The PDK used here is ASAP7 with modified .lib files: the timing, capacitance and power values were changed, while the .lef, .gds and wire RC files are unchanged. All results below are for the modified .lib, and differ from what the original PDK gives.

===== src/rtl/pipe_pkg.sv =====
// rtl/pipe_pkg.sv - shared state encoding and constants for the skid pipeline register
package pipe_pkg;

  // Bit 0 marks main valid, bit 1 marks skid valid, so the handshake
  // outputs decode straight from single state register bits.
  typedef enum logic [1:0] {
    EMPTY = 2'b00,
    FULL  = 2'b01,
    SKID  = 2'b11
  } pipereg_state_t;

  localparam int PERF_CNT_W = 32;

endpackage


===== src/rtl/pipe_perf_cnt.sv =====
// rtl/pipe_perf_cnt.sv - downstream stall and bubble cycle counters (wrap at 2^PERF_CNT_W)
module pipe_perf_cnt
  import pipe_pkg::*;
(
  input  logic                  clk_i,
  input  logic                  reset_i,
  input  logic                  valid_i,
  input  logic                  ready_i,
  output logic [PERF_CNT_W-1:0] stall_cnt_o,
  output logic [PERF_CNT_W-1:0] bubble_cnt_o
);

  logic [PERF_CNT_W-1:0] stall_q, stall_d;
  logic [PERF_CNT_W-1:0] bubble_q, bubble_d;

  always_comb begin
    stall_d  = stall_q;
    bubble_d = bubble_q;
    if (valid_i && !ready_i) stall_d = stall_q + 1'b1;
    if (!valid_i && ready_i) bubble_d = bubble_q + 1'b1;
  end

  always_ff @(posedge clk_i or negedge reset_i) begin
    if (!reset_i) begin
      stall_q  <= '0;
      bubble_q <= '0;
    end else begin
      stall_q  <= stall_d;
      bubble_q <= bubble_d;
    end
  end

  assign stall_cnt_o  = stall_q;
  assign bubble_cnt_o = bubble_q;

endmodule


===== src/rtl/pipereg_skid.sv =====
// rtl/pipereg_skid.sv - registered-ready pipeline stage with skid buffer and flush
// Optional stall/bubble counters when PIPEREG_SKID_PERF_EN is defined.
module pipereg_skid
  import pipe_pkg::*;
#(
  parameter int                DATA_W  = 32,
  parameter logic [DATA_W-1:0] RST_VAL = '0
) (
  input  logic                  clk_i,
  input  logic                  reset_i,
  input  logic                  in_valid_i,
  output logic                  in_ready_o,
  input  logic [DATA_W-1:0]     in_data_i,
  output logic                  out_valid_o,
  input  logic                  out_ready_i,
  output logic [DATA_W-1:0]     out_data_o,
  input  logic                  flush_i,
`ifdef PIPEREG_SKID_PERF_EN
  output logic [PERF_CNT_W-1:0] stall_cnt_o,
  output logic [PERF_CNT_W-1:0] bubble_cnt_o,
`endif
  output logic [1:0]            occ_o
);

  pipereg_state_t    state_q, state_d;
  logic [DATA_W-1:0] main_q, main_d;
  logic [DATA_W-1:0] skid_q, skid_d;
  logic              accept, fire;

  assign in_ready_o  = ~state_q[1];
  assign out_valid_o = state_q[0];
  assign out_data_o  = main_q;
  assign occ_o       = {state_q[1], state_q[0] & ~state_q[1]};

  assign accept = in_valid_i & in_ready_o;
  assign fire   = out_valid_o & out_ready_i;

  // Flush wins over everything; data registers keep their stale contents.
  always_comb begin
    state_d = state_q;
    main_d  = main_q;
    skid_d  = skid_q;
    if (flush_i) begin
      state_d = EMPTY;
    end else begin
      case (state_q)
        EMPTY: begin
          if (accept) begin
            main_d  = in_data_i;
            state_d = FULL;
          end
        end
        FULL: begin
          if (accept && fire) begin
            main_d = in_data_i;
          end else if (accept) begin
            skid_d  = in_data_i;
            state_d = SKID;
          end else if (fire) begin
            state_d = EMPTY;
          end
        end
        SKID: begin
          if (fire) begin
            main_d  = skid_q;
            state_d = FULL;
          end
        end
        default: state_d = EMPTY;
      endcase
    end
  end

  always_ff @(posedge clk_i or negedge reset_i) begin
    if (!reset_i) begin
      state_q <= EMPTY;
      main_q  <= RST_VAL;
      skid_q  <= RST_VAL;
    end else begin
      state_q <= state_d;
      main_q  <= main_d;
      skid_q  <= skid_d;
    end
  end

`ifdef PIPEREG_SKID_PERF_EN
  pipe_perf_cnt u_perf (
    .clk_i        (clk_i),
    .reset_i      (reset_i),
    .valid_i      (out_valid_o),
    .ready_i      (out_ready_i),
    .stall_cnt_o  (stall_cnt_o),
    .bubble_cnt_o (bubble_cnt_o)
  );
`endif

endmodule


===== config.mk =====
export PLATFORM = asap7
export DESIGN_NAME = pipereg_skid
export DESIGN_NICKNAME = d
export VERILOG_FILES = /design/src/rtl/pipe_pkg.sv /design/src/rtl/pipe_perf_cnt.sv /design/src/rtl/pipereg_skid.sv
export SDC_FILE = /design/constraint.sdc
export NUM_CORES = 1
export LEC_CHECK = 0
export BUFFER_PORTS_ARGS = -buffer_cell BUFx2_ASAP7_75t_R
export CORE_AREA = 2 2 11.5 11.7
export CORNER = TC
export DETAILED_ROUTE_END_ITERATION = 6
export DIE_AREA = 0 0 13.5 13.7
export GPL_TIMING_DRIVEN = 0
export PLACE_DENSITY = 0.78
export SYNTH_ARGS = -nofsm -noshare
export SYNTH_HDL_FRONTEND = slang
export SYNTH_SLANG_ARGS = --single-unit
export TC_NLDM_LIB_FILES = /design/modified/asap7sc7p5t_AO_RVT_TT_nldm_211120.lib /design/modified/asap7sc7p5t_INVBUF_RVT_TT_nldm_220122.lib /design/modified/asap7sc7p5t_OA_RVT_TT_nldm_211120.lib /design/modified/asap7sc7p5t_SIMPLE_RVT_TT_nldm_211120.lib /design/modified/asap7sc7p5t_SEQ_RVT_TT_nldm_220123.lib
export TNS_END_PERCENT = 100

===== constraint.sdc =====
# times in ps, capacitances in fF
create_clock -name clk_i -period 250 [get_ports clk_i]
set_clock_uncertainty 20 [all_clocks]
set_input_delay 75 -clock clk_i [delete_from_list [all_inputs] [get_ports clk_i]]
set_output_delay 75 -clock clk_i [all_outputs]
set_load 0.5 [all_outputs]

===== asap7_excerpts/config.mk =====
# Excerpt of asap7/config.mk
# The design's config.mk overrides what is set with ?=.
export DONT_USE_CELLS          = *x1p*_ASAP7* *xp*_ASAP7*
export DONT_USE_CELLS          += SDF* ICG*
export IO_PLACER_H             ?= M4
export IO_PLACER_V             ?= M5
export PLACE_DENSITY ?= 0.60
export MIN_ROUTING_LAYER       ?= M2
export MIN_CLK_ROUTING_LAYER   ?= M4
export MAX_ROUTING_LAYER       ?= M7

===== asap7_excerpts/tech.lef =====
# Excerpt of asap7/lef/asap7_tech_1x_201209.lef
LAYER M1
  TYPE ROUTING ;
  DIRECTION VERTICAL ;
  PITCH 0.036 ;
  WIDTH 0.018 ;
END M1
LAYER M2
  TYPE ROUTING ;
  DIRECTION HORIZONTAL ;
  WIDTH 0.018 ;
  PITCH 0.045 0.036 ;
END M2
LAYER M3
  TYPE ROUTING ;
  DIRECTION VERTICAL ;
  PITCH 0.036 ;
  WIDTH 0.018 ;
END M3
LAYER M4
  TYPE ROUTING ;
  DIRECTION HORIZONTAL ;
  PITCH 0.048 ;
  WIDTH 0.024 ;
END M4
LAYER M5
  TYPE ROUTING ;
  DIRECTION VERTICAL ;
  PITCH 0.048 ;
  WIDTH 0.024 ;
END M5
LAYER M6
  TYPE ROUTING ;
  DIRECTION HORIZONTAL ;
  PITCH 0.064 ;
  WIDTH 0.032 ;
END M6
LAYER M7
  TYPE ROUTING ;
  DIRECTION VERTICAL ;
  PITCH 0.064 ;
  WIDTH 0.032 ;
  TYPE ROUTING ;
  DIRECTION VERTICAL ;
END M7
# Excerpt of asap7/lef/asap7sc7p5t_28_R_1x_220121a.lef
SITE asap7sc7p5t
  CLASS CORE ;
  SIZE 0.054 BY 0.270 ;
END asap7sc7p5t

===== asap7_excerpts/setRC.tcl =====
# Excerpt of asap7/setRC.tcl
# Resistance in kohm and capacitance in fF, per um of wire. Final timing uses extracted values instead.
set_layer_rc -layer M2 -resistance 4.62311E-02 -capacitance 1.84542E-01
set_layer_rc -layer M3 -resistance 3.63251E-02 -capacitance 1.53955E-01
set_layer_rc -layer M4 -resistance 2.03083E-02 -capacitance 1.89434E-01
set_layer_rc -layer M5 -resistance 1.93005E-02 -capacitance 1.71593E-01
set_layer_rc -layer M6 -resistance 1.18619E-02 -capacitance 1.76146E-01
set_layer_rc -layer M7 -resistance 1.25311E-02 -capacitance 1.47030E-01
set_wire_rc -signal -resistance 3.23151E-02 -capacitance 1.73323E-01
set_wire_rc -clock -resistance 5.13971E-02 -capacitance 1.44549E-01

===== asap7_excerpts/modified/cells.lib =====
/* modified .lib (not the original values) */
/* Excerpt of the modified library that the flow read. It holds, for a selection of cell families,
   the type with the most total area after synthesis of run 1. It also covers part of the worst
   setup path after synthesis of run 1. Delay tables are given for some arcs of that path, cut to
   the rows and columns near its slews and loads. The other tables are samples, cut to their first
   index points. All files have the units and conditions of the first. Other cells, attributes and
   tables are omitted. */
/* /design/modified/asap7sc7p5t_AO_RVT_TT_nldm_211120.lib (modified) */
library (asap7sc7p5t_AO_RVT_TT_nldm_211120) {
  delay_model : table_lookup;
  capacitive_load_unit (1,ff);
  leakage_power_unit : "1pW";
  time_unit : "1ps";
  voltage_unit : "1V";
  input_threshold_pct_fall : 50;
  input_threshold_pct_rise : 50;
  nom_voltage : 0.7;
  output_threshold_pct_fall : 50;
  output_threshold_pct_rise : 50;
  slew_lower_threshold_pct_fall : 10;
  slew_lower_threshold_pct_rise : 10;
  slew_upper_threshold_pct_fall : 90;
  slew_upper_threshold_pct_rise : 90;
  lu_table_template (delay_template_7x7_x1) {
    variable_1 : input_net_transition;
    variable_2 : total_output_net_capacitance;
  }
  power_lut_template (power_template_7x7_x1) {
    variable_1 : input_transition_time;
    variable_2 : total_output_net_capacitance;
  }
  cell (AO21x2_ASAP7_75t_R) {
    area : 0.10206;
    pin (Y) {
      direction : output;
      function : "(A1 * A2) + (B)";
      max_capacitance : 92.16;
      timing () {
        related_pin : "A2";
        timing_sense : positive_unate;
        timing_type : combinational;
        cell_rise (delay_template_7x7_x1) {
          index_1 ("20, 40, 80");
          index_2 ("1.44, 2.88, 5.76");
          values ( \
            "18.1586, 20.8703, 25.4961", \
            "22.0675, 24.7758, 29.4342", \
            "27.2101, 29.9669, 34.6678" \
          );
        }
      }
    }
    pin (A1) {
      direction : input;
      capacitance : 0.68986;
      rise_capacitance : 0.68986;
      fall_capacitance : 0.68047;
    }
    pin (A2) {
      direction : input;
      capacitance : 0.709032;
      rise_capacitance : 0.709032;
      fall_capacitance : 0.708534;
    }
    pin (B) {
      direction : input;
      capacitance : 0.709833;
      rise_capacitance : 0.700855;
      fall_capacitance : 0.709833;
    }
  }
  cell (AOI21x1_ASAP7_75t_R) {
    area : 0.11664;
    leakage_power () {
      value : 77.445;
    }
    pin (Y) {
      direction : output;
      function : "(!A1 * !B) + (!A2 * !B)";
      max_capacitance : 23.04;
      internal_power () {
        related_pin : "B";
        when : "(!A1 * !A2)";
        rise_power (power_template_7x7_x1) {
          index_1 ("5, 10");
          index_2 ("0.36, 0.72, 1.44");
          values ( \
            "0.210535, 0.213811, 0.217809", \
            "0.205767, 0.209841, 0.213527" \
          );
        }
      }
    }
    pin (A1) {
      direction : input;
      capacitance : 1.37952;
      rise_capacitance : 1.36255;
      fall_capacitance : 1.37952;
    }
    pin (A2) {
      direction : input;
      capacitance : 1.19448;
      rise_capacitance : 1.19448;
      fall_capacitance : 1.19346;
    }
    pin (B) {
      direction : input;
      capacitance : 1.40662;
      rise_capacitance : 1.40662;
      fall_capacitance : 1.40418;
    }
  }
}
/* /design/modified/asap7sc7p5t_INVBUF_RVT_TT_nldm_220122.lib (modified) */
library (asap7sc7p5t_INVBUF_RVT_TT_nldm_211120) {
  lu_table_template (delay_template_7x7_x1) {
    variable_1 : input_net_transition;
    variable_2 : total_output_net_capacitance;
  }
  cell (BUFx12f_ASAP7_75t_R) {
    area : 0.26244;
    leakage_power () {
      value : 1023.18;
    }
    pin (Y) {
      direction : output;
      function : "A";
      max_capacitance : 368.64;
    }
    pin (A) {
      direction : input;
      capacitance : 2.7646;
      rise_capacitance : 2.7646;
      fall_capacitance : 2.76286;
    }
  }
  cell (BUFx3_ASAP7_75t_R) {
    area : 0.08748;
    pin (Y) {
      direction : output;
      function : "A";
      max_capacitance : 92.16;
      timing () {
        related_pin : "A";
        timing_sense : positive_unate;
        timing_type : combinational;
        cell_rise (delay_template_7x7_x1) {
          index_1 ("5, 10, 20");
          index_2 ("5.76, 11.52");
          values ( \
            "18.8893, 25.6626", \
            "20.4007, 27.1817", \
            "23.1865, 29.8946" \
          );
        }
      }
    }
    pin (A) {
      direction : input;
      capacitance : 0.742916;
      rise_capacitance : 0.742916;
      fall_capacitance : 0.742888;
    }
  }
  cell (INVx1_ASAP7_75t_R) {
    area : 0.04374;
    leakage_power () {
      value : 58.321;
    }
    pin (Y) {
      direction : output;
      function : "!A";
      max_capacitance : 46.08;
      timing () {
        related_pin : "A";
        timing_sense : negative_unate;
        timing_type : combinational;
        cell_rise (delay_template_7x7_x1) {
          index_1 ("5, 10, 20");
          index_2 ("0.72, 1.44, 2.88, 5.76");
          values ( \
            "5.18036, 7.38094, 11.6816, 20.2317", \
            "6.52452, 8.71193, 12.9847, 21.5535", \
            "8.6949, 11.4514, 15.8735, 24.3431" \
          );
        }
      }
    }
    pin (A) {
      direction : input;
      capacitance : 0.545537;
      rise_capacitance : 0.545537;
      fall_capacitance : 0.545289;
    }
  }
}
/* /design/modified/asap7sc7p5t_OA_RVT_TT_nldm_211120.lib (modified) */
library (asap7sc7p5t_OA_RVT_TT_nldm_211120) {
  lu_table_template (delay_template_7x7_x1) {
    variable_1 : input_net_transition;
    variable_2 : total_output_net_capacitance;
  }
  cell (OA21x2_ASAP7_75t_R) {
    area : 0.10206;
    leakage_power () {
      value : 218.721;
    }
    pin (Y) {
      direction : output;
      function : "(A1 * B) + (A2 * B)";
      max_capacitance : 92.16;
      timing () {
        related_pin : "A1";
        timing_sense : positive_unate;
        timing_type : combinational;
        cell_rise (delay_template_7x7_x1) {
          index_1 ("5, 10, 20");
          index_2 ("1.44, 2.88, 5.76");
          values ( \
            "15.5658, 18.2874, 23.0111", \
            "16.6882, 19.4079, 24.1258", \
            "19.1311, 21.8095, 26.5357" \
          );
        }
      }
    }
    pin (A1) {
      direction : input;
      capacitance : 0.587965;
      rise_capacitance : 0.579974;
      fall_capacitance : 0.587965;
    }
    pin (A2) {
      direction : input;
      capacitance : 0.619984;
      rise_capacitance : 0.618959;
      fall_capacitance : 0.619984;
    }
    pin (B) {
      direction : input;
      capacitance : 0.607013;
      rise_capacitance : 0.607013;
      fall_capacitance : 0.599018;
    }
  }
}
/* /design/modified/asap7sc7p5t_SIMPLE_RVT_TT_nldm_211120.lib (modified) */
library (asap7sc7p5t_SIMPLE_RVT_TT_nldm_211120) {
  lu_table_template (delay_template_7x7_x1) {
    variable_1 : input_net_transition;
    variable_2 : total_output_net_capacitance;
  }
  power_lut_template (power_template_7x7_x1) {
    variable_1 : input_transition_time;
    variable_2 : total_output_net_capacitance;
  }
  cell (AND4x1_ASAP7_75t_R) {
    area : 0.10206;
    leakage_power () {
      value : 58.0405;
    }
    pin (Y) {
      direction : output;
      function : "(A * B * C * D)";
      max_capacitance : 46.08;
      timing () {
        related_pin : "C";
        timing_sense : positive_unate;
        timing_type : combinational;
        cell_rise (delay_template_7x7_x1) {
          index_1 ("10, 20");
          index_2 ("0.72, 1.44, 2.88");
          values ( \
            "27.7371, 31.5543, 37.977", \
            "29.4151, 33.2299, 39.6464" \
          );
        }
      }
    }
    pin (A) {
      direction : input;
      capacitance : 0.796791;
      rise_capacitance : 0.79524;
      fall_capacitance : 0.796791;
    }
    pin (B) {
      direction : input;
      capacitance : 0.740378;
      rise_capacitance : 0.740378;
      fall_capacitance : 0.725166;
    }
    pin (C) {
      direction : input;
      capacitance : 0.736067;
      rise_capacitance : 0.736067;
      fall_capacitance : 0.718361;
    }
    pin (D) {
      direction : input;
      capacitance : 0.760824;
      rise_capacitance : 0.760824;
      fall_capacitance : 0.743435;
    }
  }
  cell (NAND2x1_ASAP7_75t_R) {
    area : 0.08748;
    leakage_power () {
      value : 57.4784;
    }
    pin (Y) {
      direction : output;
      function : "(!A) + (!B)";
      max_capacitance : 46.08;
      timing () {
        related_pin : "A";
        timing_sense : negative_unate;
        timing_type : combinational;
        cell_rise (delay_template_7x7_x1) {
          index_1 ("5, 10, 20");
          index_2 ("0.72, 1.44");
          values ( \
            "13.3865, 17.2103", \
            "15.5993, 19.5487", \
            "20.3184, 24.1933" \
          );
        }
      }
    }
    pin (A) {
      direction : input;
      capacitance : 1.0694;
      rise_capacitance : 1.0694;
      fall_capacitance : 1.03029;
    }
    pin (B) {
      direction : input;
      capacitance : 1.06956;
      rise_capacitance : 1.06795;
      fall_capacitance : 1.06956;
    }
  }
  cell (NOR2x1_ASAP7_75t_R) {
    area : 0.08748;
    leakage_power () {
      value : 75.4978;
    }
    pin (Y) {
      direction : output;
      function : "(!A * !B)";
      max_capacitance : 46.08;
      timing () {
        related_pin : "A";
        timing_sense : negative_unate;
        timing_type : combinational;
        cell_rise (delay_template_7x7_x1) {
          index_1 ("5, 10, 20");
          index_2 ("0.72, 1.44");
          values ( \
            "7.59685, 9.89336", \
            "8.8276, 11.1422", \
            "10.7817, 13.3573" \
          );
        }
      }
      internal_power () {
        related_pin : "B";
        rise_power (power_template_7x7_x1) {
          index_1 ("5, 10");
          index_2 ("0.72, 1.44");
          values ( \
            "0.212115, 0.216272", \
            "0.205391, 0.211787" \
          );
        }
      }
    }
    pin (A) {
      direction : input;
      capacitance : 1.3218;
      rise_capacitance : 1.27214;
      fall_capacitance : 1.3218;
    }
    pin (B) {
      direction : input;
      capacitance : 1.34268;
      rise_capacitance : 1.34268;
      fall_capacitance : 1.33942;
    }
  }
  cell (OR3x1_ASAP7_75t_R) {
    area : 0.08748;
    leakage_power () {
      value : 70.1384;
    }
    pin (Y) {
      direction : output;
      function : "(A) + (B) + (C)";
      max_capacitance : 46.08;
      timing () {
        related_pin : "A";
        timing_sense : positive_unate;
        timing_type : combinational;
        cell_rise (delay_template_7x7_x1) {
          index_1 ("5, 10");
          index_2 ("0.72, 1.44, 2.88");
          values ( \
            "9.18024, 11.2918, 15.3047", \
            "10.3365, 12.4441, 16.4633" \
          );
        }
      }
    }
    pin (A) {
      direction : input;
      capacitance : 0.603339;
      rise_capacitance : 0.603339;
      fall_capacitance : 0.6012;
    }
    pin (B) {
      direction : input;
      capacitance : 0.564123;
      rise_capacitance : 0.552578;
      fall_capacitance : 0.564123;
    }
    pin (C) {
      direction : input;
      capacitance : 0.564415;
      rise_capacitance : 0.551792;
      fall_capacitance : 0.564415;
    }
  }
  cell (TIEHIx1_ASAP7_75t_R) {
    area : 0.04374;
    leakage_power () {
      value : 0.63132;
    }
    pin (H) {
      direction : output;
      function : "1";
    }
  }
}
/* /design/modified/asap7sc7p5t_SEQ_RVT_TT_nldm_220123.lib (modified) */
library (asap7sc7p5t_SEQ_RVT_TT_nldm_220123) {
  lu_table_template (delay_template_7x7) {
    variable_1 : input_net_transition;
    variable_2 : total_output_net_capacitance;
  }
  power_lut_template (passive_power_template_7x1) {
    variable_1 : input_transition_time;
  }
  cell (DFFASRHQNx1_ASAP7_75t_R) {
    area : 0.37908;
    leakage_power () {
      value : 314.525;
    }
    pin (QN) {
      direction : output;
      function : "IQN";
      max_capacitance : 46.08;
      timing () {
        related_pin : "CLK";
        timing_sense : non_unate;
        timing_type : rising_edge;
        cell_rise (delay_template_7x7) {
          index_1 ("5, 10, 20");
          index_2 ("0.72, 1.44, 2.88");
          values ( \
            "40.5159, 44.6134, 51.3513", \
            "41.8785, 45.9745, 52.717", \
            "44.5292, 48.639, 55.3742" \
          );
        }
      }
    }
    pin (CLK) {
      direction : input;
      capacitance : 0.532334;
      rise_capacitance : 0.532334;
      fall_capacitance : 0.53026;
      internal_power () {
        when : "(!D * !RESETN * !SETN * !QN)";
        rise_power (passive_power_template_7x1) {
          index_1 ("5, 10");
          values ( \
            "0.224292, 0.221851" \
          );
        }
      }
    }
    pin (D) {
      direction : input;
      capacitance : 0.645931;
      rise_capacitance : 0.645931;
      fall_capacitance : 0.642568;
    }
    pin (RESETN) {
      direction : input;
      capacitance : 0.850758;
      rise_capacitance : 0.850758;
      fall_capacitance : 0.847923;
    }
    pin (SETN) {
      direction : input;
      capacitance : 1.24137;
      rise_capacitance : 1.23883;
      fall_capacitance : 1.24137;
    }
    ff (IQN,IQNN) {
      clear : "!SETN";
      clocked_on : "CLK";
      next_state : "!D";
      preset : "!RESETN";
    }
  }
}

The following results are with the modified .lib, not the original.
-- After elaboration in Yosys (flattened, before gate mapping)
Cells that the tools add are included.
- equal/unequal tests: 9
- multiplexer cells: 11
- bitwise operators: 6
- reduce and logical (&&, ||, !) cells: 6
- operators by type and width (kind ; count):
    $mux 32 ; 3
    $pmux 32 s3 ; 1
    $mux 2 ; 6
    $ne 3x3->1 const B ; 3
    $reduce_and 4->1 ; 2
    $ne 2x2->1 const B ; 3
    $pmux 2 s3 ; 1
    $reduce_and 5->1 ; 1
    $ne 4x4->1 const B ; 1
    $and 1x1->1 ; 3
    $not 1->1 ; 3
    $reduce_bool 3->1 ; 1
    $eq 2x1->1 const B ; 1
    $eq 2x2->1 const B ; 1
    $logic_not 2->1 ; 1
    $logic_and 1x1->1 ; 1
- flip-flop bits (word level): 66
- input bits: 37
- output and inout port bits: 36

-- Logic depth before layout (Yosys ltp)
Gate-level depths: netlist of run 1.
- word-level depth: 6
- gate-level depth with buffers: 7
- depth with buffers taken out: 4

-- Least setup slack after synthesis of run 1
OpenSTA, ideal clock, no wires.
- kind: in2reg
- start: input port flush_i
- end: register skid_q[11]
- setup time: 14.6 ps
- arrival: 182.3 ps
- data required time: 215.4 ps
- path slack: 33.1 ps
- cell stages on the path: 5
- cells stage by stage: INVx1 > AND4x1 > BUFx10 > BUFx3 > AO21x2
- word-level cells in the longest chain between the ends: 2
- RTL lines (what ; line ; source):
    from (decl) ; pipereg_skid.sv:17 ; input logic flush_i,
    $not 1->1 (no line) ; -- ;
    $reduce_and 4->1 (no line) ; -- ;
    to (signal assigned) ; pipereg_skid.sv:82 ; skid_q <= skid_d;
    to (decl) ; pipereg_skid.sv:27 ; logic [DATA_W-1:0] skid_q, skid_d;
No other way between the ends.
A chain may end at the register's enable or synchronous reset.

-- Final worst setup path of run 1
- start: register state_q[1]
- end: output port occ_o[0]
- word-level cells in the longest chain between the ends: 2
- RTL lines (what ; line ; source):
    from (decl) ; pipereg_skid.sv:25 ; pipereg_state_t state_q, state_d;
    from (signal assigned) ; pipereg_skid.sv:80 ; state_q <= state_d;
    $not 1->1 ; pipereg_skid.sv:33 ; assign occ_o = {state_q[1], state_q[0] & ~state_q[1]};
    $and 1x1->1 ; pipereg_skid.sv:33 ;
    to (decl) ; pipereg_skid.sv:22 ; output logic [1:0] occ_o
No other way between the ends.

-- Cells and area after synthesis of run 1, for the excerpt's cell types
- cells by type (cell ; count ; total area (sq um)):
    DFFASRHQNx1 ; 66 ; 25.019
    NOR2x1 ; 64 ; 5.599
    AOI21x1 ; 33 ; 3.849
    OA21x2 ; 32 ; 3.266
    AO21x2 ; 28 ; 2.858
    INVx1 ; 35 ; 1.531
    BUFx12f ; 3 ; 0.787
    BUFx3 ; 6 ; 0.525
    AND4x1 ; 1 ; 0.102
    NAND2x1 ; 1 ; 0.087
    OR3x1 ; 1 ; 0.087
    TIEHIx1 ; 1 ; 0.044
    types not in the excerpt (9) ; 59 ; 5.584
    total ; 330 ; 49.339

-- Cell delays on the worst setup path before layout of run 1
OpenSTA, ideal clock, no wires.
- kind: in2reg
- input arrival: 75.0 ps
- arc by arc (cell ; pins ; transitions ; slew at the input (ps) ; load (fF) ; cell delay (ps) ; output arrival (ps)):
    INVx1 ; A->Y ; fall->rise ; 0.0 ; 2.06 ; 7.9 ; 82.9
    AND4x1 ; C->Y ; rise->rise ; 14.9 ; 1.42 ; 32.3 ; 115.2
    BUFx10 ; A->Y ; rise->rise ; 19.1 ; 16.34 ; 25.9 ; 141.1
    BUFx3 ; A->Y ; rise->rise ; 18.4 ; 7.09 ; 24.3 ; 165.4
    AO21x2 ; A2->Y ; rise->rise ; 21.4 ; 0.65 ; 16.9 ; 182.3
- arrival: 182.3 ps
- data required time: 215.4 ps
- path slack: 33.1 ps

The following results are with the modified .lib, not the original.
==> key figures, run 1 <==
Cells and area
  • N_diodes: 0
  • Core Util, Final: 0.688
  • Share of post-route cells with drive strength above 1: 0.366
  • Final instance area: 61.0 um2
  • Fin nets: 519
  • Area delta synth->final: 23.7%

Die
  • Die X: 13.5 um
  • DIE AREA: 185 um2
  • Core footprint: 88.8 um2
  • Chip Height: 13.7 um
  • I/O pin count: 73
  • Initial core utilization: 0.556
  • Core Rows: 35

Setup path
  • Worst path max stage delay: 56 ps
  • Kind of critical path: flop to output pin
  • CP arrival: 164 ps
  • Most frequent CP cell: BUFx6f
  • Critical Path RT: 155 ps
  • CP Cell Sequence: BUFx6f, AND2x4, BUFx6f
  • Critical path's slowest cell: DFFASRHQNx1
  • Critical Path Fanout Max: 4
  • Worst setup EP type: output pin
  • CP Launch Type: flop

Job
  • Max cap viols: 0

Routing
  • Iter 0 DRT Violations: 73
  • DR DRC count: 0
  • Vias/cell: 6.09
  • WL final: 1.02 mm
  • Antenna-violating nets left: 0
  • Via Count: 3390
  • WL per Instance: 1.83 um
  • Pre-antenna DRT Iters: 4

Logic synthesis
  • Sequential fraction of the synthesis area: 0.507
  • FF+latch count, synth: 66
  • Mapped Cells: 330
  • Post-Syn Area: 49.3 um2
  • Mean post-synth cell area: 0.150 um2
  • Cell variety after synth: 21
  • Synthesis warning total: 1

Placement
  • Post-place setup slack: 3.27 ps
  • Placement Cell Area: 59.5 um2
  • Routability cong.: 0.550
  • Port bufs: 72
  • Hpwl dp: 740 um

STA
  • Count of pins over their slew limit: 0
  • WHS: 13.4 ps
  • Worst Tran Pin Value: 299 ps
  • Final period util: 1.04
  • Worst relative slew slack: 0.0670
  • Final Hold Viols: 0
  • Final setup fails: 2
  • Worst setup margin: -9.24 ps
  • Fin crit period: 259 ps
  • Fmax: 3.86 GHz
  • RSZ-0062 raised after global routing: true

GRT
  • Largest net degree at the start of global routing: 67
  • Gr ovfl total: 0
  • Vias in the first global route: 3336
  • Global-route wire length before repair: 1.64 mm
  • GRT Resource Usage Total: 0.0684

Clock tree
  • Root Driver: BUFx2
  • Cts bufs inserted: 9
  • Insertion delay to the later sink of the worst-skew pair: 57 ps
  • CTS tree: built
  • Clock Path Buffers: 2
  • Clock transition at path regs: 31 ps
  • H-tree depth: 3
  • Num Clock Sinks: 66

Outcome
  • Status: complete, but fails checks
  • Failing checks: negative setup slack

Power and ir drop
  • Max VDD drop: 3.15 mV
  • Tot Pwr: 727 uW
  • Power Density: 11900 mW/mm2
  • Leakage: 0.0434 uW

Worst hold path
  • Hold crit path type: primary input to flop
[timing repair]
action,CTS,global route
hold buffers,1,0
setup buffers,4,0
setup endpoints to repair,3,22
gates resized for setup,4,3
endpoints found under the hold margin,1,0
[state kept, by name (all words and copies together) (netlist names)]
signal	count
skid_q	32
out_data_o	32
state_q	2
[through the flow]
step           std cells  setup TNS, ps
6_report             557          -12.7
3_5_place_dp         537              0
2_1_floorplan        395              0
4_1_cts              558          -11.5
3_3_place_gp         537              0
5_1_grt              557          -27.9
[synthesized netlist by cell type]
cell | n | area share
AND2x2 | 1 | 0.0018
AND4x1 | 1 | 0.0021
AO21x1 | 38 | 0.067
AO21x2 | 28 | 0.058
AOI21x1 | 33 | 0.078
BUFx10 | 1 | 0.0041
BUFx12f | 3 | 0.016
BUFx2 | 9 | 0.013
BUFx3 | 6 | 0.011
BUFx4f | 1 | 0.0024
BUFx6f | 4 | 0.012
DFFASRHQNx1 | 66 | 0.51
INVx1 | 35 | 0.031
INVx2 | 1 | 0.0012
NAND2x1 | 1 | 0.0018
NOR2x1 | 64 | 0.11
NOR2x2 | 3 | 0.0089
OA21x2 | 32 | 0.066
OAI21x1 | 1 | 0.0024
OR3x1 | 1 | 0.0018
TIEHIx1 | 1 | 0.00089
[layout make-up]
class / count / area (um2)
tap: 70 / 2.04
multi-input combinational: 203 / 19.9
clock inverter: 7 / 0.408
clock buffer: 9 / 0.656
timing repair buffer: 77 / 5.76
tie: 66 / 2.89
sequential: 66 / 25.0
inverter: 36 / 1.62
buffer: 23 / 2.78
fill: 505 / 27.7
[power breakdown]
group | internal (uW) | switching [uW]
Combinational | 106 | 117
Sequential | 308 | 51.1
Clock | 27.0 | 119
Total | 440 | 287
[worst paths after layout]
path | start | end | slack, ps | cells after the start
worst min register to register | out_data_o[14]$_DFFE_PN0P_ | out_data_o[14]$_DFFE_PN0P_ | 31 | 2
max in group asynchronous | reset_i | skid_q[27]$_DFFE_PN0P_ | 87 | 1
worst max-delay path | state_q[1]$_DFFE_PN0P_ | occ_o[0] | -9 | 3
min in group asynchronous | reset_i | out_data_o[4]$_DFFE_PN0P_ | 54 | 1
worst max register to register | state_q[0]$_DFFE_PN0P_ | skid_q[12]$_DFFE_PN0P_ | 6 | 6
worst min-delay path | in_data_i[2] | skid_q[2]$_DFFE_PN0P_ | 13 | 2
[cells by family (layout without fill, tap and decap cells)]
group           Yosys count  after routing  synth area share
compound gates          132            132             0.272
buf+inv                  60            152            0.0904
flops                    66             66             0.507
other cells               1             66          0.000887
simple gates             71             71             0.130
[worst max-delay path, delay by kind of cell (launching register included)]
kind	cells	cell delay (ps)
buffers and inverters	2	34
flip-flops	1	56
AND/OR/NAND/NOR	1	17
[cell usage in the layout, fill, tap and decap left out, drive strengths merged]
master / instances
NOR2: 67
OR3: 1
BUF: 109
NAND2: 1
AO21: 66
AOI21: 33
AND4: 1
INV: 43
TIEHI: 66
DFFASRHQN: 66
OA21: 32
AND2: 1
OAI21: 1
[layer usage]
layer  routed length, um  vias up  global-route usage  share of wire
M2                   357     1835               0.142           0.35
M6                     0        0                   0              0
M3                   497      201               0.131           0.49
M5                    55        0              0.0297          0.054
M1                     -     1305                   -              -
M4                   110       49              0.0340           0.11
M7                     0        -                   0              0
(Power assumes the default switching activity.)
==> run 2, diff against run 1 <==
--- a/config.mk
+++ b/config.mk
@@ -5,11 +5,12 @@
 export SDC_FILE = /design/constraint.sdc
 export NUM_CORES = 1
 export LEC_CHECK = 0
+export ABC_AREA = 1
 export BUFFER_PORTS_ARGS = -buffer_cell BUFx2_ASAP7_75t_R
-export CORE_AREA = 2 2 11.5 11.7
+export CORE_AREA = 2 2 12.1 12.3
 export CORNER = TC
 export DETAILED_ROUTE_END_ITERATION = 6
-export DIE_AREA = 0 0 13.5 13.7
+export DIE_AREA = 0 0 14.1 14.3
 export GPL_TIMING_DRIVEN = 0
 export PLACE_DENSITY = 0.78
 export SYNTH_ARGS = -nofsm -noshare
The following results are with the modified .lib, not the original.
==> run 2 against run 1 <==
Against the previous run:
- the run still ends with negative setup slack unresolved
- final area grew 14%
- via count is 20% higher
- combinational power grew 74%
- global-route usage rose by 0.28 points
- wire length rose by 13%
- worst setup slack better by 4.1 ps
- critical path depth unchanged
- non-clock buffer count increased by 15
- critical endpoint unchanged
==> key figures, run 2 <==
Routing
  • WL per Instance: 1.77 um (-3.4%)
  • M4 routed WL: 122 um (+11%)
  • Pre-antenna DRT Iters: 2 (-2)
  • DR DRC count: 0 (unchanged)
  • Highest metal used: M5
  • Via Count: 4077 (+20%)
  • M3 wire length: 583 um (+17%)
  • WL final: 1.16 mm (+13%)
  • Iter 0 DRT Violations: 114 (+56%)
  • Antenna-violating nets left: 0 (unchanged)
  • M2 wire length: 390 um (+9.2%)
  • Vias/cell: 6.23 (+2.4%)

Die
  • Chip Height: 14.3 um (+4.4%)
  • DIE AREA: 202 um2 (+9.0%)
  • Die X: 14.1 um (+4.4%)
  • Initial core utilization: 0.564 (+0.00826)
  • Core footprint: 100 um2 (+13%)
  • Core Rows: 37 (+5.7%)
  • I/O pin count: 73 (unchanged)

STA
  • RSZ-0062 raised after global routing: true
  • Final Hold Viols: 0 (unchanged)
  • Final period util: 1.02 (-0.0166)
  • Worst relative slew slack: 0.691 (+0.624)
  • Worst Tran Pin Value: 99.0 ps (-200 ps)
  • Final setup fails: 2 (unchanged)
  • Fmax: 3.92 GHz (+1.6%)
  • Worst setup margin: -5.10 ps (+4.14 ps)
  • Count of pins over their slew limit: 0 (unchanged)
  • Fin crit period: 255 ps (-4.14 ps)

Cells and area
  • Fin nets: 612 (+18%)
  • Fillers: 559 (+11%)
  • Final instance area: 69.7 um2 (+14%)
  • Most frequent cells in the layout: OAI21x1 (134), INVx1 (101), BUFx2 (93), DFFASRHQNx1 (66), TIEHIx1 (66)
  • N_diodes: 0 (unchanged)
  • Most common cell after layout, fill and taps aside: OAI21x1
  • Non-filler cells, final: 654 (+17%)
  • Area delta synth->final: 23.2%
  • Share of post-route cells with drive strength above 1: 0.295 (-0.0707)

Setup path
  • Critical Path RT: 155 ps (about the same)
  • Worst path max stage delay: 53 ps (-4 ps)
  • Setup crit start: state_q[0]$_DFFE_PN0P_
  • Critical path endpoint: occ_o[0]
  • CP Launch Type: flop
  • Kind of critical path: flop to output pin
  • CP arrival: 160 ps (-4 ps)
  • R2r startpoint: state_q[0]$_DFFE_PN0P_
  • R2R Setup Slk: 6 ps (about the same)
  • FF-to-FF End: out_data_o[6]$_DFFE_PN0P_
  • Worst reg2reg path depth: 7 (+1)
  • Worst setup EP type: output pin
  • Critical path's slowest cell: DFFASRHQNx1
  • Critical Path Fanout Max: 3 (-1)
  • CP Cell Sequence: BUFx12, NOR2x2, BUFx3

Clock tree
  • Clock Path Buffers: 2 (unchanged)
  • Cts bufs inserted: 9 (unchanged)
  • Insertion delay to the later sink of the worst-skew pair: 56 ps (about the same)
  • Num Clock Sinks: 66 (unchanged)
  • Clock transition at path regs: 31 ps (about the same)
  • Root Driver: BUFx2
  • CTS tree: built
  • H-tree depth: 3 (unchanged)

Placement
  • Hpwl dp: 863 um (+17%)
  • Placed cells: 625 (+16%)
  • Placement Cell Area: 66.8 um2 (+12%)
  • Routability cong.: 0.534 (-2.9%)
  • Port bufs: 72 (unchanged)

Logic synthesis
  • Commonest cells in the netlist: OAI21x1 (134), INVx1 (99), DFFASRHQNx1 (66)
  • Synthesis warning total: 1 (unchanged)
  • Mapped Cells: 414 (+25%)
  • FF+latch count, synth: 66 (unchanged)
  • Synth area leaders: DFFASRHQNx1 (44%), OAI21x1 (28%), INVx1 (7.7%)
  • Most frequent cell after synthesis: OAI21x1
  • Top-area cell type share of the netlist area: 0.442 (-0.0649)
  • Top_reg_cell synth: DFFASRHQNx1
  • Post-Syn Area: 56.6 um2 (+15%)
  • Async S/R FF share, synth: 1.00 (unchanged)
  • Sequential fraction of the synthesis area: 0.442 (-0.0649)
  • Cell variety after synth: 19 (-9.5%)
  • Mean post-synth cell area: 0.137 um2 (-8.6%)
  • Area leader, netlist: DFFASRHQNx1

Power and ir drop
  • Max VDD drop: 4.71 mV (+50%)
  • Tot Pwr: 894 uW (+23%)
  • Leakage: 0.0546 uW (+26%)
  • Power Density: 12800 mW/mm2 (+7.5%)

Outcome
  • Status: complete, but fails checks
  • Failing checks: negative setup slack

GRT
  • Vias in the first global route: 3852 (+15%)
  • GRT Resource Usage Total: 0.0712 (+0.00281)
  • Gr ovfl total: 0 (unchanged)
  • Largest net degree at the start of global routing: 67 (unchanged)
  • Global-route wire length before repair: 1.87 mm (+14%)

Job
  • Max cap viols: 0 (unchanged)

Worst hold path
  • Hold crit path type: primary input to flop
[run 2: per-stage QoR]
step / hold slack, ps / util / setup TNS (ps) / setup slack (ps)
floorplan: 27.3 / - / 0 / 29.1
global placement: 28.1 / 0.666 / -133 / -5.73
detailed placement: 28.4 / 0.666 / -190 / -8.39
CTS: 7.52 / 0.686 / -11.6 / -6.94
global route: 3.75 / 0.695 / -44.7 / -14.5
finish: 9.61 / 0.695 / -8.53 / -5.10
[run 2: timing repair]
item                       CTS  global route
pin swaps                    1             0
hold buffers                 0             0
setup buffers                9             3
gates resized for setup     10             2
setup endpoints to repair    4            34
[run 2: worst max-delay path, delay by kind of cell, from the launching register on]
family                 cells  cell delay [ps]
buffers and inverters      2               41
flip-flops                 1               53
AND/OR/NAND/NOR            1                9
[run 2: layout make-up]
type,instances,area (um2),share of cell area
tap,74,2.16,0.0309
clock inverter,7,0.408,0.00585
inverter,101,4.61,0.0661
timing repair buffer,86,7.12,0.102
clock buffer,9,0.656,0.00941
multi-input combinational,216,23.5,0.337
tie,66,2.89,0.0414
sequential,66,25.0,0.359
buffer,29,3.38,0.0485
[run 2: how the worst min path moves through the flow]
stage / startpoint / to / slack, ps / depth (start not counted)
2_1_floorplan: out_data_o[0]$_DFFE_PN0P_ / out_data_o[0]$_DFFE_PN0P_ / 27 / 3
3_3_place_gp: out_data_o[11]$_DFFE_PN0P_ / out_data_o[11]$_DFFE_PN0P_ / 28 / 3
3_5_place_dp: out_data_o[8]$_DFFE_PN0P_ / out_data_o[8]$_DFFE_PN0P_ / 28 / 3
4_1_cts: in_data_i[23] / skid_q[23]$_DFFE_PN0P_ / 8 / 3
5_1_grt: in_data_i[26] / skid_q[26]$_DFFE_PN0P_ / 4 / 3
6_report: in_data_i[23] / skid_q[23]$_DFFE_PN0P_ / 10 / 3
[run 2: cells by family after synthesis]
family                 Yosys count  synth area share
AO/OA/AOI/OAI                  202             0.391
buffers and inverters          131             0.142
flip-flops                      66             0.442
AND/OR/NAND/NOR                 14            0.0247
other                            1          0.000773
[run 2: power breakdown]
part / total, uW / internal, uW / switching (uW)
Clock: 145 / 26.7 / 118
Combinational: 387 / 121 / 265
Sequential: 363 / 325 / 37.3
Total: 894 / 473 / 421
[run 2: routing by layer]
metal  vias to the layer above  track usage
M4                          61       0.0275
M6                           0            0
M1                        1573            -
M3                         238        0.143
M2                        2205        0.147
M7                           -            0
M5                           0       0.0302
==> run 3, diff against run 2 <==
--- a/config.mk
+++ b/config.mk
@@ -7,12 +7,13 @@
 export LEC_CHECK = 0
 export ABC_AREA = 1
 export BUFFER_PORTS_ARGS = -buffer_cell BUFx2_ASAP7_75t_R
-export CORE_AREA = 2 2 12.1 12.3
+export CORE_AREA = 2 2 11.9 12.1
 export CORNER = TC
+export CTS_BUF_LIST = BUFx8_ASAP7_75t_R
 export DETAILED_ROUTE_END_ITERATION = 6
-export DIE_AREA = 0 0 14.1 14.3
+export DIE_AREA = 0 0 13.9 14.1
 export GPL_TIMING_DRIVEN = 0
-export PLACE_DENSITY = 0.78
+export PLACE_DENSITY = 0.8
 export SYNTH_ARGS = -nofsm -noshare
 export SYNTH_HDL_FRONTEND = slang
 export SYNTH_SLANG_ARGS = --single-unit
The following results are with the modified .lib, not the original.
==> run 3 against run 2 <==
Against the previous run:
- non-clock buffer count shrank 2
- wire length shrank 1.6%
- final area grew 1.1%
- flip-flop and latch count is the same
- the flow now finishes without violations
- final cell count shrank 0.76%
- worst setup slack gained 7.6 ps
- total power grew 6.7%
- via count shrank 0.66%
==> key figures, run 3 (synthesized netlist as in run 2, its figures left out) <==
GRT
  • Largest net degree at the start of global routing: 67 (unchanged)
  • Global-route wire length before repair: 1.85 mm (-1.2%)
  • Vias in the first global route: 3874 (+0.57%)
  • Gr ovfl total: 0 (unchanged)
  • GRT Resource Usage Total: 0.0721 (+0.000882)

STA
  • Fin crit period: 247 ps (-7.61 ps)
  • Worst setup margin: 2.51 ps (+7.61 ps)
  • Final Hold Viols: 0 (unchanged)
  • Count of pins over their slew limit: 0 (unchanged)
  • Worst Tran Pin Value: 63.8 ps (-35.3 ps)
  • Worst relative slew slack: 0.801 (+0.110)
  • Final setup fails: 0 (-2)
  • Fmax: 4.04 GHz (+3.1%)
  • RSZ-0062 raised after global routing: true
  • Final period util: 0.990 (-0.0304)

Job
  • Max cap viols: 0 (unchanged)

Clock tree
  • CTS tree: built
  • Clock transition at path regs: 14 ps (-17 ps)
  • Root Driver: BUFx8
  • H-tree depth: 3 (unchanged)
  • Num Clock Sinks: 66 (unchanged)
  • Cts bufs inserted: 9 (unchanged)
  • Insertion delay to the later sink of the worst-skew pair: 47 ps (-10 ps)
  • Clock Path Buffers: 2 (unchanged)
  • Hold Buf Count CTS: 0 (unchanged)

Power and ir drop
  • Power Density: 13500 mW/mm2 (+5.6%)
  • Max VDD drop: 5.23 mV (+11%)
  • Leakage: 0.0565 uW (+3.4%)
  • Tot Pwr: 953 uW (+6.7%)

Die
  • Die X: 13.9 um (-1.4%)
  • DIE AREA: 196 um2 (-2.8%)
  • Initial core utilization: 0.592 (+0.0284)
  • I/O pin count: 73 (unchanged)
  • Chip Height: 14.1 um (-1.4%)
  • Core Rows: 36 (-2.7%)
  • Core footprint: 95.5 um2 (-4.8%)

Cells and area
  • Non-filler cells, final: 649 (-0.76%)
  • Share of post-route cells with drive strength above 1: 0.291 (-0.00367)
  • Most common cell after layout, fill and taps aside: OAI21x1
  • Most frequent cells in the layout: OAI21x1 (134), INVx1 (101), BUFx2 (86), DFFASRHQNx1 (66), TIEHIx1 (66)
  • Fin nets: 610 (-0.33%)
  • Final instance area: 70.5 um2 (+1.1%)
  • Area delta synth->final: 24.6%
  • N_diodes: 0 (unchanged)

Routing
  • Antenna-violating nets left: 0 (unchanged)
  • WL per Instance: 1.76 um (-0.80%)
  • Via Count: 4050 (-0.66%)
  • M3 wire length: 552 um (-5.3%)
  • DR DRC count: 0 (unchanged)
  • Vias/cell: 6.24 (+0.10%)
  • M2 wire length: 413 um (+5.9%)
  • M4 routed WL: 104 um (-15%)
  • Iter 0 DRT Violations: 73 (-36%)
  • Pre-antenna DRT Iters: 3 (+1)
  • WL final: 1.14 mm (-1.6%)

Placement
  • Placed cells: 623 (-0.32%)
  • Port bufs: 72 (unchanged)
  • Hpwl dp: 855 um (-0.90%)
  • Routability cong.: 0.559 (+4.7%)
  • Post-place setup slack: -8.70 ps (-0.309 ps)
  • Placement Cell Area: 66.8 um2 (about the same)

Setup path
  • CP Launch Type: flop
  • Critical Path Fanout Max: 7 (+4)
  • Kind of critical path: flop to output pin
  • Critical Path RT: 155 ps (about the same)
  • Worst setup EP type: output pin
  • R2R Setup Slk: 10 ps (+4 ps)
  • CP arrival: 152 ps (-8 ps)

Worst hold path
  • Hold crit path type: primary input to async pin

Outcome
  • Status: finished clean
[run 3: cell count changes in the layout (fill, tap and decap cells not counted)]
| cell | previous run | this run |
|---|---|---|
| BUFx8 | 0 | 9 |
| BUFx2 | 93 | 86 |
| INVx2 | 3 | 0 |
| BUFx6f | 7 | 5 |
| INVx3 | 2 | 4 |
| BUFx16f | 1 | 2 |
| BUFx3 | 17 | 14 |
[run 3: cell type report]
type	instances	area (um2)
fillers	514	25.0
flip-flops and latches	66	25.0
multi-input cells	216	23.5
repair buffers	84	6.91
inverters	101	4.61
plain buffers	29	3.50
tie cells	66	2.89
well taps	72	2.10
clock buffers	9	1.57
clock inverters	6	0.379
[run 3: per-stage QoR]
step	hold slack [ps]	TNS (ps)	utilization
6_report	8.54	0	0.738
4_1_cts	24.6	-4.24	0.722
5_1_grt	6.26	-2.90	0.738
2_1_floorplan	27.3	0	-
3_3_place_gp	28.0	-149	0.699
3_5_place_dp	28.5	-256	0.699
[run 3: timing repair]
action | 4_1_cts | 5_1_grt
cloned | 0 | 0
setup buffers | 1 | 9
setup endpoints to repair | 3 | 3
resized for setup | 7 | 3
endpoints found under the hold margin | 0 | 0
[run 3: report_power, final]
| group | switching (uW) | internal [uW] |
|---|---|---|
| combinational | 264 | 120 |
| clock | 125 | 78.4 |
| sequential | 37.3 | 328 |
| total | 427 | 527 |
[run 3: critical path, stage by stage, from the launching register on]
cell         delay (ps)
DFFASRHQNx1          56
INVx4                16
BUFx12f              18
BUFx6f               13
[run 3: per-layer routing]
metal	track usage	part of all wire	up-vias
M7	0	0	-
M5	0.0328	0.060	0
M4	0.0248	0.091	50
M6	0	0	0
M3	0.142	0.48	219
M2	0.153	0.36	2213
M1	-	-	1568
[run 3: worst paths after layout]
| check | depth (start not counted) | end | from |
|---|---|---|---|
| max | 3 | occ_o[1] | state_q[1]$_DFFE_PN0P_ |
| min | 1 | out_data_o[0]$_DFFE_PN0P_ | reset_i |
| max reg2reg | 7 | out_data_o[30]$_DFFE_PN0P_ | state_q[0]$_DFFE_PN0P_ |
| min reg2reg | 3 | out_data_o[14]$_DFFE_PN0P_ | out_data_o[14]$_DFFE_PN0P_ |
| max in group asynchronous | 3 | out_data_o[9]$_DFFE_PN0P_ | reset_i |
| min in group clk_i | 3 | skid_q[24]$_DFFE_PN0P_ | in_data_i[24] |
